--- src/rtl/gate_fault_pkg.sv ---
// Shared types and helpers for the fault-injection gate family.
package gate_fault_pkg;

  typedef enum logic [1:0] {
    ST_IDLE     = 2'd0,
    ST_ACTIVE   = 2'd1,
    ST_COOLDOWN = 2'd2
  } gate_state_e;

  localparam logic [1:0] MODE_PROP   = 2'b00;
  localparam logic [1:0] MODE_THRESH = 2'b01;
  localparam logic [1:0] MODE_ANY    = 2'b10;
  localparam logic [1:0] MODE_ALL    = 2'b11;

  // Bits needed to hold a popcount of n inputs (0..n).
  function automatic int popcount_width(input int n);
    return $clog2(n + 1);
  endfunction

endpackage

--- src/rtl/gate_lfsr.sv ---
// Free-running Fibonacci-style LFSR, shifting left with XOR feedback of tapped bits.
module gate_lfsr #(
  parameter int                 WIDTH = 16,
  parameter logic [WIDTH-1:0]   TAPS  = 16'hD008,
  parameter logic [WIDTH-1:0]   SEED  = 16'hACE1
) (
  input  logic             clk,
  input  logic             reset_n,
  output logic [WIDTH-1:0] value
);

  logic [WIDTH-1:0] r_value;
  logic             w_fb;

  assign w_fb  = ^(r_value & TAPS);
  assign value = r_value;

  // Load seed on reset, otherwise advance one step every cycle.
  always_ff @(posedge clk) begin
    if (!reset_n) begin
      r_value <= SEED;
    end else begin
      r_value <= {r_value[WIDTH-2:0], w_fb};
    end
  end

endmodule

--- src/rtl/gate_multi_fault_fsm.sv ---
// Multi-input fault gate: decides per cycle whether a fault fires and holds it.
//
// state    | meaning
// IDLE     | waiting for a trigger
// ACTIVE   | out asserted; hold counter running (frozen while sticky)
// COOLDOWN | triggers ignored until cooldown counter expires
module gate_multi_fault_fsm
  import gate_fault_pkg::*;
#(
  parameter int                      INPUT_COUNT     = 4,
  parameter int                      LFSR_WIDTH      = 16,
  parameter logic [LFSR_WIDTH-1:0]   LFSR_TAPS       = 16'hD008,
  parameter logic [LFSR_WIDTH-1:0]   RAND_SEED       = 16'hACE1,
  parameter int                      THRESHOLD       = 2,
  parameter int                      HOLD_CYCLES     = 4,
  parameter int                      COOLDOWN_CYCLES = 2,
  parameter int                      CNT_WIDTH       = 8
) (
  input  logic                   clk,
  input  logic                   reset_n,
  input  logic                   logic_reset,
  input  logic [1:0]             mode,
  input  logic                   sticky,
  input  logic [INPUT_COUNT-1:0] in,
  input  logic                   fault_in,
  output logic                   out,
  output logic [1:0]             state_o,
  output logic [CNT_WIDTH-1:0]   fault_count
);

  localparam int OW = popcount_width(INPUT_COUNT);
  localparam int PW = LFSR_WIDTH + OW;
  localparam int HW = $clog2(HOLD_CYCLES + 1);
  localparam int CW = (COOLDOWN_CYCLES < 1) ? 1 : $clog2(COOLDOWN_CYCLES + 1);

  // Per-input slice of the LFSR range; the product with popcount is kept wide.
  localparam longint unsigned STEP64 =
    ((64'd1 << LFSR_WIDTH) - 64'd1) / 64'(INPUT_COUNT);
  localparam logic [LFSR_WIDTH-1:0] STEP      = LFSR_WIDTH'(STEP64);
  localparam logic [HW-1:0]         HOLD_LOAD = HW'(HOLD_CYCLES - 1);
  localparam logic [CW-1:0]         CD_LOAD   =
    CW'((COOLDOWN_CYCLES > 0) ? (COOLDOWN_CYCLES - 1) : 0);

  logic [LFSR_WIDTH-1:0] w_lfsr;
  logic [OW-1:0]         w_ones;
  logic [PW-1:0]         w_prod;
  logic                  w_hit;
  logic                  w_trig;

  gate_state_e           r_state, w_next_state;
  logic [HW-1:0]         r_hold, w_next_hold;
  logic [CW-1:0]         r_cd, w_next_cd;
  logic                  w_fire;
  logic                  r_out;
  logic [CNT_WIDTH-1:0]  r_count;

  gate_lfsr #(
    .WIDTH (LFSR_WIDTH),
    .TAPS  (LFSR_TAPS),
    .SEED  (RAND_SEED)
  ) u_lfsr (
    .clk     (clk),
    .reset_n (reset_n),
    .value   (w_lfsr)
  );

  // Count how many monitored inputs are high.
  always_comb begin
    w_ones = '0;
    for (int i = 0; i < INPUT_COUNT; i++) begin
      w_ones = w_ones + OW'(in[i]);
    end
  end

  assign w_prod = PW'(w_ones) * PW'(STEP);

  // Mode-dependent trigger decision.
  always_comb begin
    w_hit = 1'b0;
    case (mode)
      MODE_PROP:   w_hit = (PW'(w_lfsr) < w_prod);
      MODE_THRESH: w_hit = (w_ones >= OW'(THRESHOLD));
      MODE_ANY:    w_hit = (w_ones != '0);
      MODE_ALL:    w_hit = (w_ones == OW'(INPUT_COUNT));
      default:     w_hit = 1'b0;
    endcase
  end

  assign w_trig = fault_in & w_hit;

  // Next-state and counter logic; functional clear overrides any trigger.
  always_comb begin
    w_next_state = r_state;
    w_next_hold  = r_hold;
    w_next_cd    = r_cd;
    w_fire       = 1'b0;
    if (logic_reset) begin
      w_next_state = ST_IDLE;
      w_next_hold  = '0;
      w_next_cd    = '0;
    end else begin
      case (r_state)
        ST_IDLE: begin
          if (w_trig) begin
            w_next_state = ST_ACTIVE;
            w_next_hold  = HOLD_LOAD;
            w_fire       = 1'b1;
          end
        end
        ST_ACTIVE: begin
          if (!sticky) begin
            if (w_trig) begin
              w_next_hold = HOLD_LOAD;
            end else if (r_hold == '0) begin
              if (COOLDOWN_CYCLES == 0) begin
                w_next_state = ST_IDLE;
              end else begin
                w_next_state = ST_COOLDOWN;
                w_next_cd    = CD_LOAD;
              end
            end else begin
              w_next_hold = r_hold - 1'b1;
            end
          end
        end
        ST_COOLDOWN: begin
          if (r_cd == '0) begin
            w_next_state = ST_IDLE;
          end else begin
            w_next_cd = r_cd - 1'b1;
          end
        end
        default: begin
          w_next_state = ST_IDLE;
          w_next_hold  = '0;
          w_next_cd    = '0;
        end
      endcase
    end
  end

  // State, counters, registered output and saturating fire counter.
  always_ff @(posedge clk) begin
    if (!reset_n) begin
      r_state <= ST_IDLE;
      r_hold  <= '0;
      r_cd    <= '0;
      r_out   <= 1'b0;
      r_count <= '0;
    end else begin
      r_state <= w_next_state;
      r_hold  <= w_next_hold;
      r_cd    <= w_next_cd;
      r_out   <= (w_next_state == ST_ACTIVE);
      if (w_fire && !(&r_count)) begin
        r_count <= r_count + 1'b1;
      end
    end
  end

  assign out         = r_out;
  assign state_o     = r_state;
  assign fault_count = r_count;

endmodule

--- config.mk ---
export PLATFORM = ihp-sg13g2
export DESIGN_NAME = gate_multi_fault_fsm
export DESIGN_NICKNAME = d
export VERILOG_FILES = /design/src/rtl/gate_fault_pkg.sv /design/src/rtl/gate_lfsr.sv /design/src/rtl/gate_multi_fault_fsm.sv
export SDC_FILE = /design/constraint.sdc
export NUM_CORES = 1
export LEC_CHECK = 0
export ABC_CLOCK_PERIOD_IN_PS = 2500
export BUFFER_PORTS_ARGS = -buffer_cell sg13g2_buf_2
export CAP_MARGIN = 20
export CORE_MARGIN = 18
export CORE_UTILIZATION = 25
export DETAILED_ROUTE_END_ITERATION = 16
export HOLD_SLACK_MARGIN = 0.02
export PLACE_DENSITY_LB_ADDON = 0.12
export SKIP_CTS_REPAIR_TIMING = 1
export SYNTH_ARGS = -nofsm -noshare
export SYNTH_HDL_FRONTEND = slang
export SYNTH_SLANG_ARGS = --single-unit
--- constraint.sdc ---
create_clock -name clk -period 2.5 [get_ports clk]
set_input_delay 0.25 -clock clk [delete_from_list [all_inputs] [get_ports clk]]
set_output_delay 0.25 -clock clk [all_outputs]
set_load 0.02 [all_outputs]
### Yosys cells after proc, flatten, opt, wreduce, memory -nomap -nowiden

Cells that the tools add are included.

| word-level totals | value |
|---|---|
| register bits | 32 |
| input port bits | 11 |
| output and inout port bits | 11 |

| cells by class | value |
|---|---|
| add/subtract/negate cells | 6 |
| multipliers | 1 |
| magnitude comparators | 2 |
| eq/ne operators | 13 |
| mux-type cells | 21 |
| bitwise logic cells | 4 |
| reductions and logical operators | 12 |

Operators by type and width:

| kind | number |
|---|---|
| 2-to-1 mux 2 bit | 10 |
| less-than comparator 16 x 17 -> 1 bit | 1 |
| multiplier 3 x 14 -> 17 bit (second input constant) | 1 |
| XOR reduction 16 bit | 1 |
| 2-to-1 mux 3 bit | 4 |
| one-hot mux 2 bit (3 select lines) | 2 |
| != test 2 bit (second input constant) | 5 |
| one-hot mux 3 bit (3 select lines) | 1 |
| adder 8 x 1 -> 8 bit (second input constant) | 1 |
| AND reduction 8 bit | 1 |
| == test 2 x 1 -> 1 bit (second input constant) | 3 |
| == test 2 bit (second input constant) | 3 |
| logical NOT 2 bit | 3 |
| AND reduction 5 bit | 1 |
| one-hot mux 1 bit (4 select lines) | 1 |
| AND reduction 4 bit | 1 |
| adder 2 x 1 -> 3 bit | 1 |
| adder 3 x 1 -> 3 bit | 1 |
| == test 3 bit (second input constant) | 1 |
| greater-or-equal comparator 3 x 2 -> 1 bit (second input constant) | 1 |
| logical NOT 3 bit | 1 |
| 2-to-1 mux 1 bit | 3 |
| != test 3 bit (second input constant) | 1 |
| inverter 1 bit | 3 |
| 8 further kinds | 8 |

### Logic depth before layout (Yosys ltp)

| depth | value |
|---|---|
| word-level depth | 12 |
| gate-level depth with buffers | 7 |

### Cells and area by module

Synthesis repeated with hierarchy kept, for this count alone.

| unflattened totals | value |
|---|---|
| cell total of the unflattened synthesis | 190 |
| area, all modules | 3077.1 µm² |

Modules (own cells, without submodules):

| module | times used | cells each | area an instance (µm²) |
|---|---|---|---|
| gate_multi_fault_fsm | 1 | 153 | 2090.0 |
| gate_lfsr | 1 | 37 | 987.0 |

### Worst setup path before layout

Ideal clock, no wire load.

| timing path | value |
|---|---|
| path type | input to register |
| start | input port in[1] |
| end | register r_count[3], in the netlist fault_count[3] |
| setup time | 0.118 ns |
| arrival time | 1.140 ns |
| data required time | 2.382 ns |
| path slack | 1.243 ns |
| cell stages on the path | 7 |
| path through | xnor2_1 > xnor2_1 > a22oi_1 > a221oi_1 > buf_2 > o21ai_1 > mux2_1 |

| between the ends | value |
|---|---|
| word-level cells in the longest chain between the ends | 11 |

RTL lines:

| element | line | source |
|---|---|---|
| start: declaration | gate_multi_fault_fsm.sv:24 | `input logic [INPUT_COUNT-1:0] in,` |
| adder 1 x 1 -> 2 bit * | gate_multi_fault_fsm.sv:71 | `w_ones = w_ones + OW'(in[i]);` |
| adder 2 x 1 -> 3 bit * | gate_multi_fault_fsm.sv:71 |  |
| adder 3 x 1 -> 3 bit * | gate_multi_fault_fsm.sv:71 |  |
| multiplier 3 x 14 -> 17 bit | gate_multi_fault_fsm.sv:75 | `assign w_prod = PW'(w_ones) * PW'(STEP);` |
| less-than comparator 16 x 17 -> 1 bit | gate_multi_fault_fsm.sv:81 | `MODE_PROP: w_hit = (PW'(w_lfsr) < w_prod);` |
| one-hot mux 1 bit (4 select lines) * | gate_multi_fault_fsm.sv:80 | `case (mode)` |
| bitwise AND 1 bit * | gate_multi_fault_fsm.sv:89 | `assign w_trig = fault_in & w_hit;` |
| 2-to-1 mux 1 bit * | gate_multi_fault_fsm.sv:104 | `if (w_trig) begin` |
| 2-to-1 mux 1 bit * | gate_multi_fault_fsm.sv:102 | `case (r_state)` |
| 2-to-1 mux 1 bit * | gate_multi_fault_fsm.sv:97 | `if (logic_reset) begin` |
| logical AND 1 bit * | gate_multi_fault_fsm.sv:155 | `if (w_fire && !(&r_count)) begin` |
| end signal: assignment | gate_multi_fault_fsm.sv:156 | `r_count <= r_count + 1'b1;` |
| end: declaration | gate_multi_fault_fsm.sv:55 | `logic [CNT_WIDTH-1:0] r_count;` |

Mark *: on every way between the ends. The rest lies on a longest branch, timed or not.
A chain may end at the register's enable or synchronous reset.

### Worst setup path in the final report

| timing path | value |
|---|---|
| start | register u_lfsr.r_value[15], in the netlist u_lfsr.value[15] |
| end | register r_hold[0] |

| between the ends | value |
|---|---|
| word-level cells in the longest chain between the ends | 6 |

RTL lines:

| element | line | source |
|---|---|---|
| start: declaration | gate_lfsr.sv:12 | `logic [WIDTH-1:0] r_value;` |
| start signal: assignment | gate_lfsr.sv:23 | `r_value <= {r_value[WIDTH-2:0], w_fb};` |
| less-than comparator 16 x 17 -> 1 bit * | gate_multi_fault_fsm.sv:81 |  |
| one-hot mux 1 bit (4 select lines) * | gate_multi_fault_fsm.sv:80 |  |
| bitwise AND 1 bit * | gate_multi_fault_fsm.sv:89 |  |
| 2-to-1 mux 3 bit | gate_multi_fault_fsm.sv:112 | `if (w_trig) begin` |
| 2-to-1 mux 3 bit | gate_multi_fault_fsm.sv:111 | `if (!sticky) begin` |
| one-hot mux 3 bit (3 select lines) | gate_multi_fault_fsm.sv:102 |  |
| end signal: assignment | gate_multi_fault_fsm.sv:152 | `r_hold <= w_next_hold;` |
| end: declaration | gate_multi_fault_fsm.sv:51 | `logic [HW-1:0] r_hold, w_next_hold;` |

Mark *: on every way between the ends. The rest lies on a longest branch, timed or not. The select of a mux whose other input is x is not followed.

==> metrics.txt <==
WP data arrival 1680 ps; pin count of the biggest net entering global routing 9; multiplexer area fraction after synthesis 0.03636; via count 1,363; CP Class register to register; biggest area consumer among synthesized cells dfrbpq_1; Placed Area 0.003400 mm²; Yosys cell types 27; Yosys top cell area share 0.5073; max-fanout violation count 0; warnings from Yosys 1; largest cells by area after synthesis dfrbpq_1 51%, o21ai_1 6.4%, nor2_1 5.1%, a21oi_1 3.9%, nor3_1 3.9%; #FFs+latches synth 31; CTS tree built; number of buffers created by CTS 9; synthesis-to-finish area growth 18.12%; DRC Markers 0; Crit Reg-Reg Startpoint u_lfsr.value[15]$_SDFF_PN1_; PortBufs 21; Setup crit start u_lfsr.value[15]$_SDFF_PN1_; H-tree depth 3; hold path depth 4; Worst-Skew Late Latency 220 ps; Total Negative Setup Slacks 0 ps; Bufs on Longest Clock Path 2; routed length per instance approximately 20 µm; die width 145.4 µm; post-layout util 0.3066; # fillers around 810; row cnt 28; Remaining Overflow, GRT 0; RSZ-0062 raised after global routing false; Reg area ~0.0015 mm²; Post-Route WL slightly above 5000 µm; Final HPWL DP 3829 µm; Pwr Density 287.8 mW/mm²; Compound-Gate Fraction of Synth Area 0.1382; syn avg cell area 15.67 µm²; Seq/Total Area, Yosys 0.5073; crit-path max FO 8; Pins Over Slew Limit 0; fin area 0.003536 mm²; final hold viol count 0; Reg clk slew, reported paths ~40 ps; Worst VDD drop 0.001310 V; Vias/cell 5.409; post-route ant nets 0; startpoint types register; antenna violations before repair 0; Pleak between 0.5 and 0.6 µW; Min Clock Period, post-route between 1500 and 2000 ps; CTS Root Cell buf_4; post-synthesis xor/xnor area fraction 0.02424; first-pass GRT wire length around 8300 µm; clk_skew ~3.9 ps; Simple-Gate Fraction of Synth Area 0.2418; most frequent cells in the layout 31 x dfrbpq_1, 31 x tiehi, 21 x o21ai_1, 21 x nor2_1, 21 x buf_2; CP Data Required Time 2590 ps; boundary pin count 22; vias in the first global route 1,424; Multi-input gate area 0.001319 mm²; Reg2Reg Depth 7; period utilization 0.6360; initial DRC count 58; GRT Util Overall 0.03608; slew margin rel. 0.7903; outcome finished clean; synthesized area 0.002994 mm²; TritonCTS Sinks 31; Tap Count 0; Worst-Margin Slew 525.9 ps; routability cong. 0.4969; Final Setup Violations 0; Hold Crit Start logic_reset; nets ~260; Die ar. 0.02115 mm²; largest family of logic cells by synthesized area simple AND/OR/NAND/NOR gates; Antenna Cells 0; Starting Density 0.2596; Cells after Synth 191; Die Span Y 145.4 µm; share of cells above drive strength 1 0.1230; crit end category register; HP Class input pin to register; Core Footprint between 0.01 and 0.015 mm²; fmax 0.6289 GHz; first-pass iteration count of the detailed router 4; reg2reg setup slack 910 ps; Max-Cap Viols 0
## final cells by class
class                      count  area share
clock buffer                   9     0.03694
inverter                      15     0.02309
sequential                    31      0.4294
clock inverter                 1    0.001539
timing repair buffer          30     0.07234
multi-input combinational    135      0.3730
tie                           31     0.06362
## routing by layer
| layer | GRT usage | up-vias | wire length [µm] | part of all wire |
|---|---|---|---|---|
| Metal1 | - | 773 | - | - |
| Metal4 | 0 | 0 | 43 | 0.0085 |
| Metal5 | 0 | - | 0 | 0 |
| Metal2 | 0.08698 | 583 | 2602 | 0.51 |
| Metal3 | 0.06046 | 7 | 2428 | 0.48 |
## per-stage QoR
| stage | instances | setup WS, ps | hold WS, ps | total power (µW) |
|---|---|---|---|---|
| after floorplan | 221 | 1243 | 254.6 | 749.1 |
| after global placement | 242 | 792.9 | 264.8 | 774.6 |
| after detailed placement | 242 | 784.6 | 263.9 | 773.2 |
| after CTS | 252 | 917.7 | 226.3 | 1033 |
| after global routing | 252 | 751.1 | 230.6 | 1064 |
| final | 252 | 910.0 | 236.1 | 1018 |
## cell families after synthesis
logic type                count (synthesis)
and+or+nand+nor                          82
xor gates and xnor gates                  5
DFF                                      31
muxes                                     6
buffers and inverters                    24
AOI/OAI and AO/OA                        42
other                                     1
## cells in the mapped netlist, drive strengths merged
cell type and instances:
nand4 5, a22oi 2, nor2 21, xor2 2, nor3 13, xnor2 3, buf 9, nand2b 9
dfrbpq 31, a221oi 4, tiehi 1, mux2 6, nor4 3, o21ai 21, and2 12, nand2 8
and4 1, a21o 2, a21oi 13, nor2b 1, or4 1, nand3 5, inv 15, or2 2
or3 1
## sequential cells by signal, summed over array words and instances (netlist names)
| signal | count |
|---|---|
| u_lfsr.value | 16 |
| fault_count | 8 |
| r_hold | 3 |
| r_cd | 2 |
| state_o | 2 |
## power by group
group	switching, µW	total (µW)	internal [µW]
sequential	10.6	695	685
combinational	42.4	71.3	28.9
clock	118	251	132
total	171	1020	846
## critical path: stages, from the launching register on
cell and delay (ps):
dfrbpq_1 240, a21oi_1 90, nor2_1 50, a21o_1 120, a221oi_1 450, buf_1 270, o21ai_1 100, a221oi_1 130
## worst paths after layout
kind	endpoint
worst max-delay path	r_hold[0]$_SDFFE_PP0P_
worst max register to register	r_hold[0]$_SDFFE_PP0P_
worst min register to register	u_lfsr.value[9]$_SDFF_PN0_
worst min-delay path	r_hold[2]$_SDFFE_PP0P_
(Power assumes the default switching activity.)
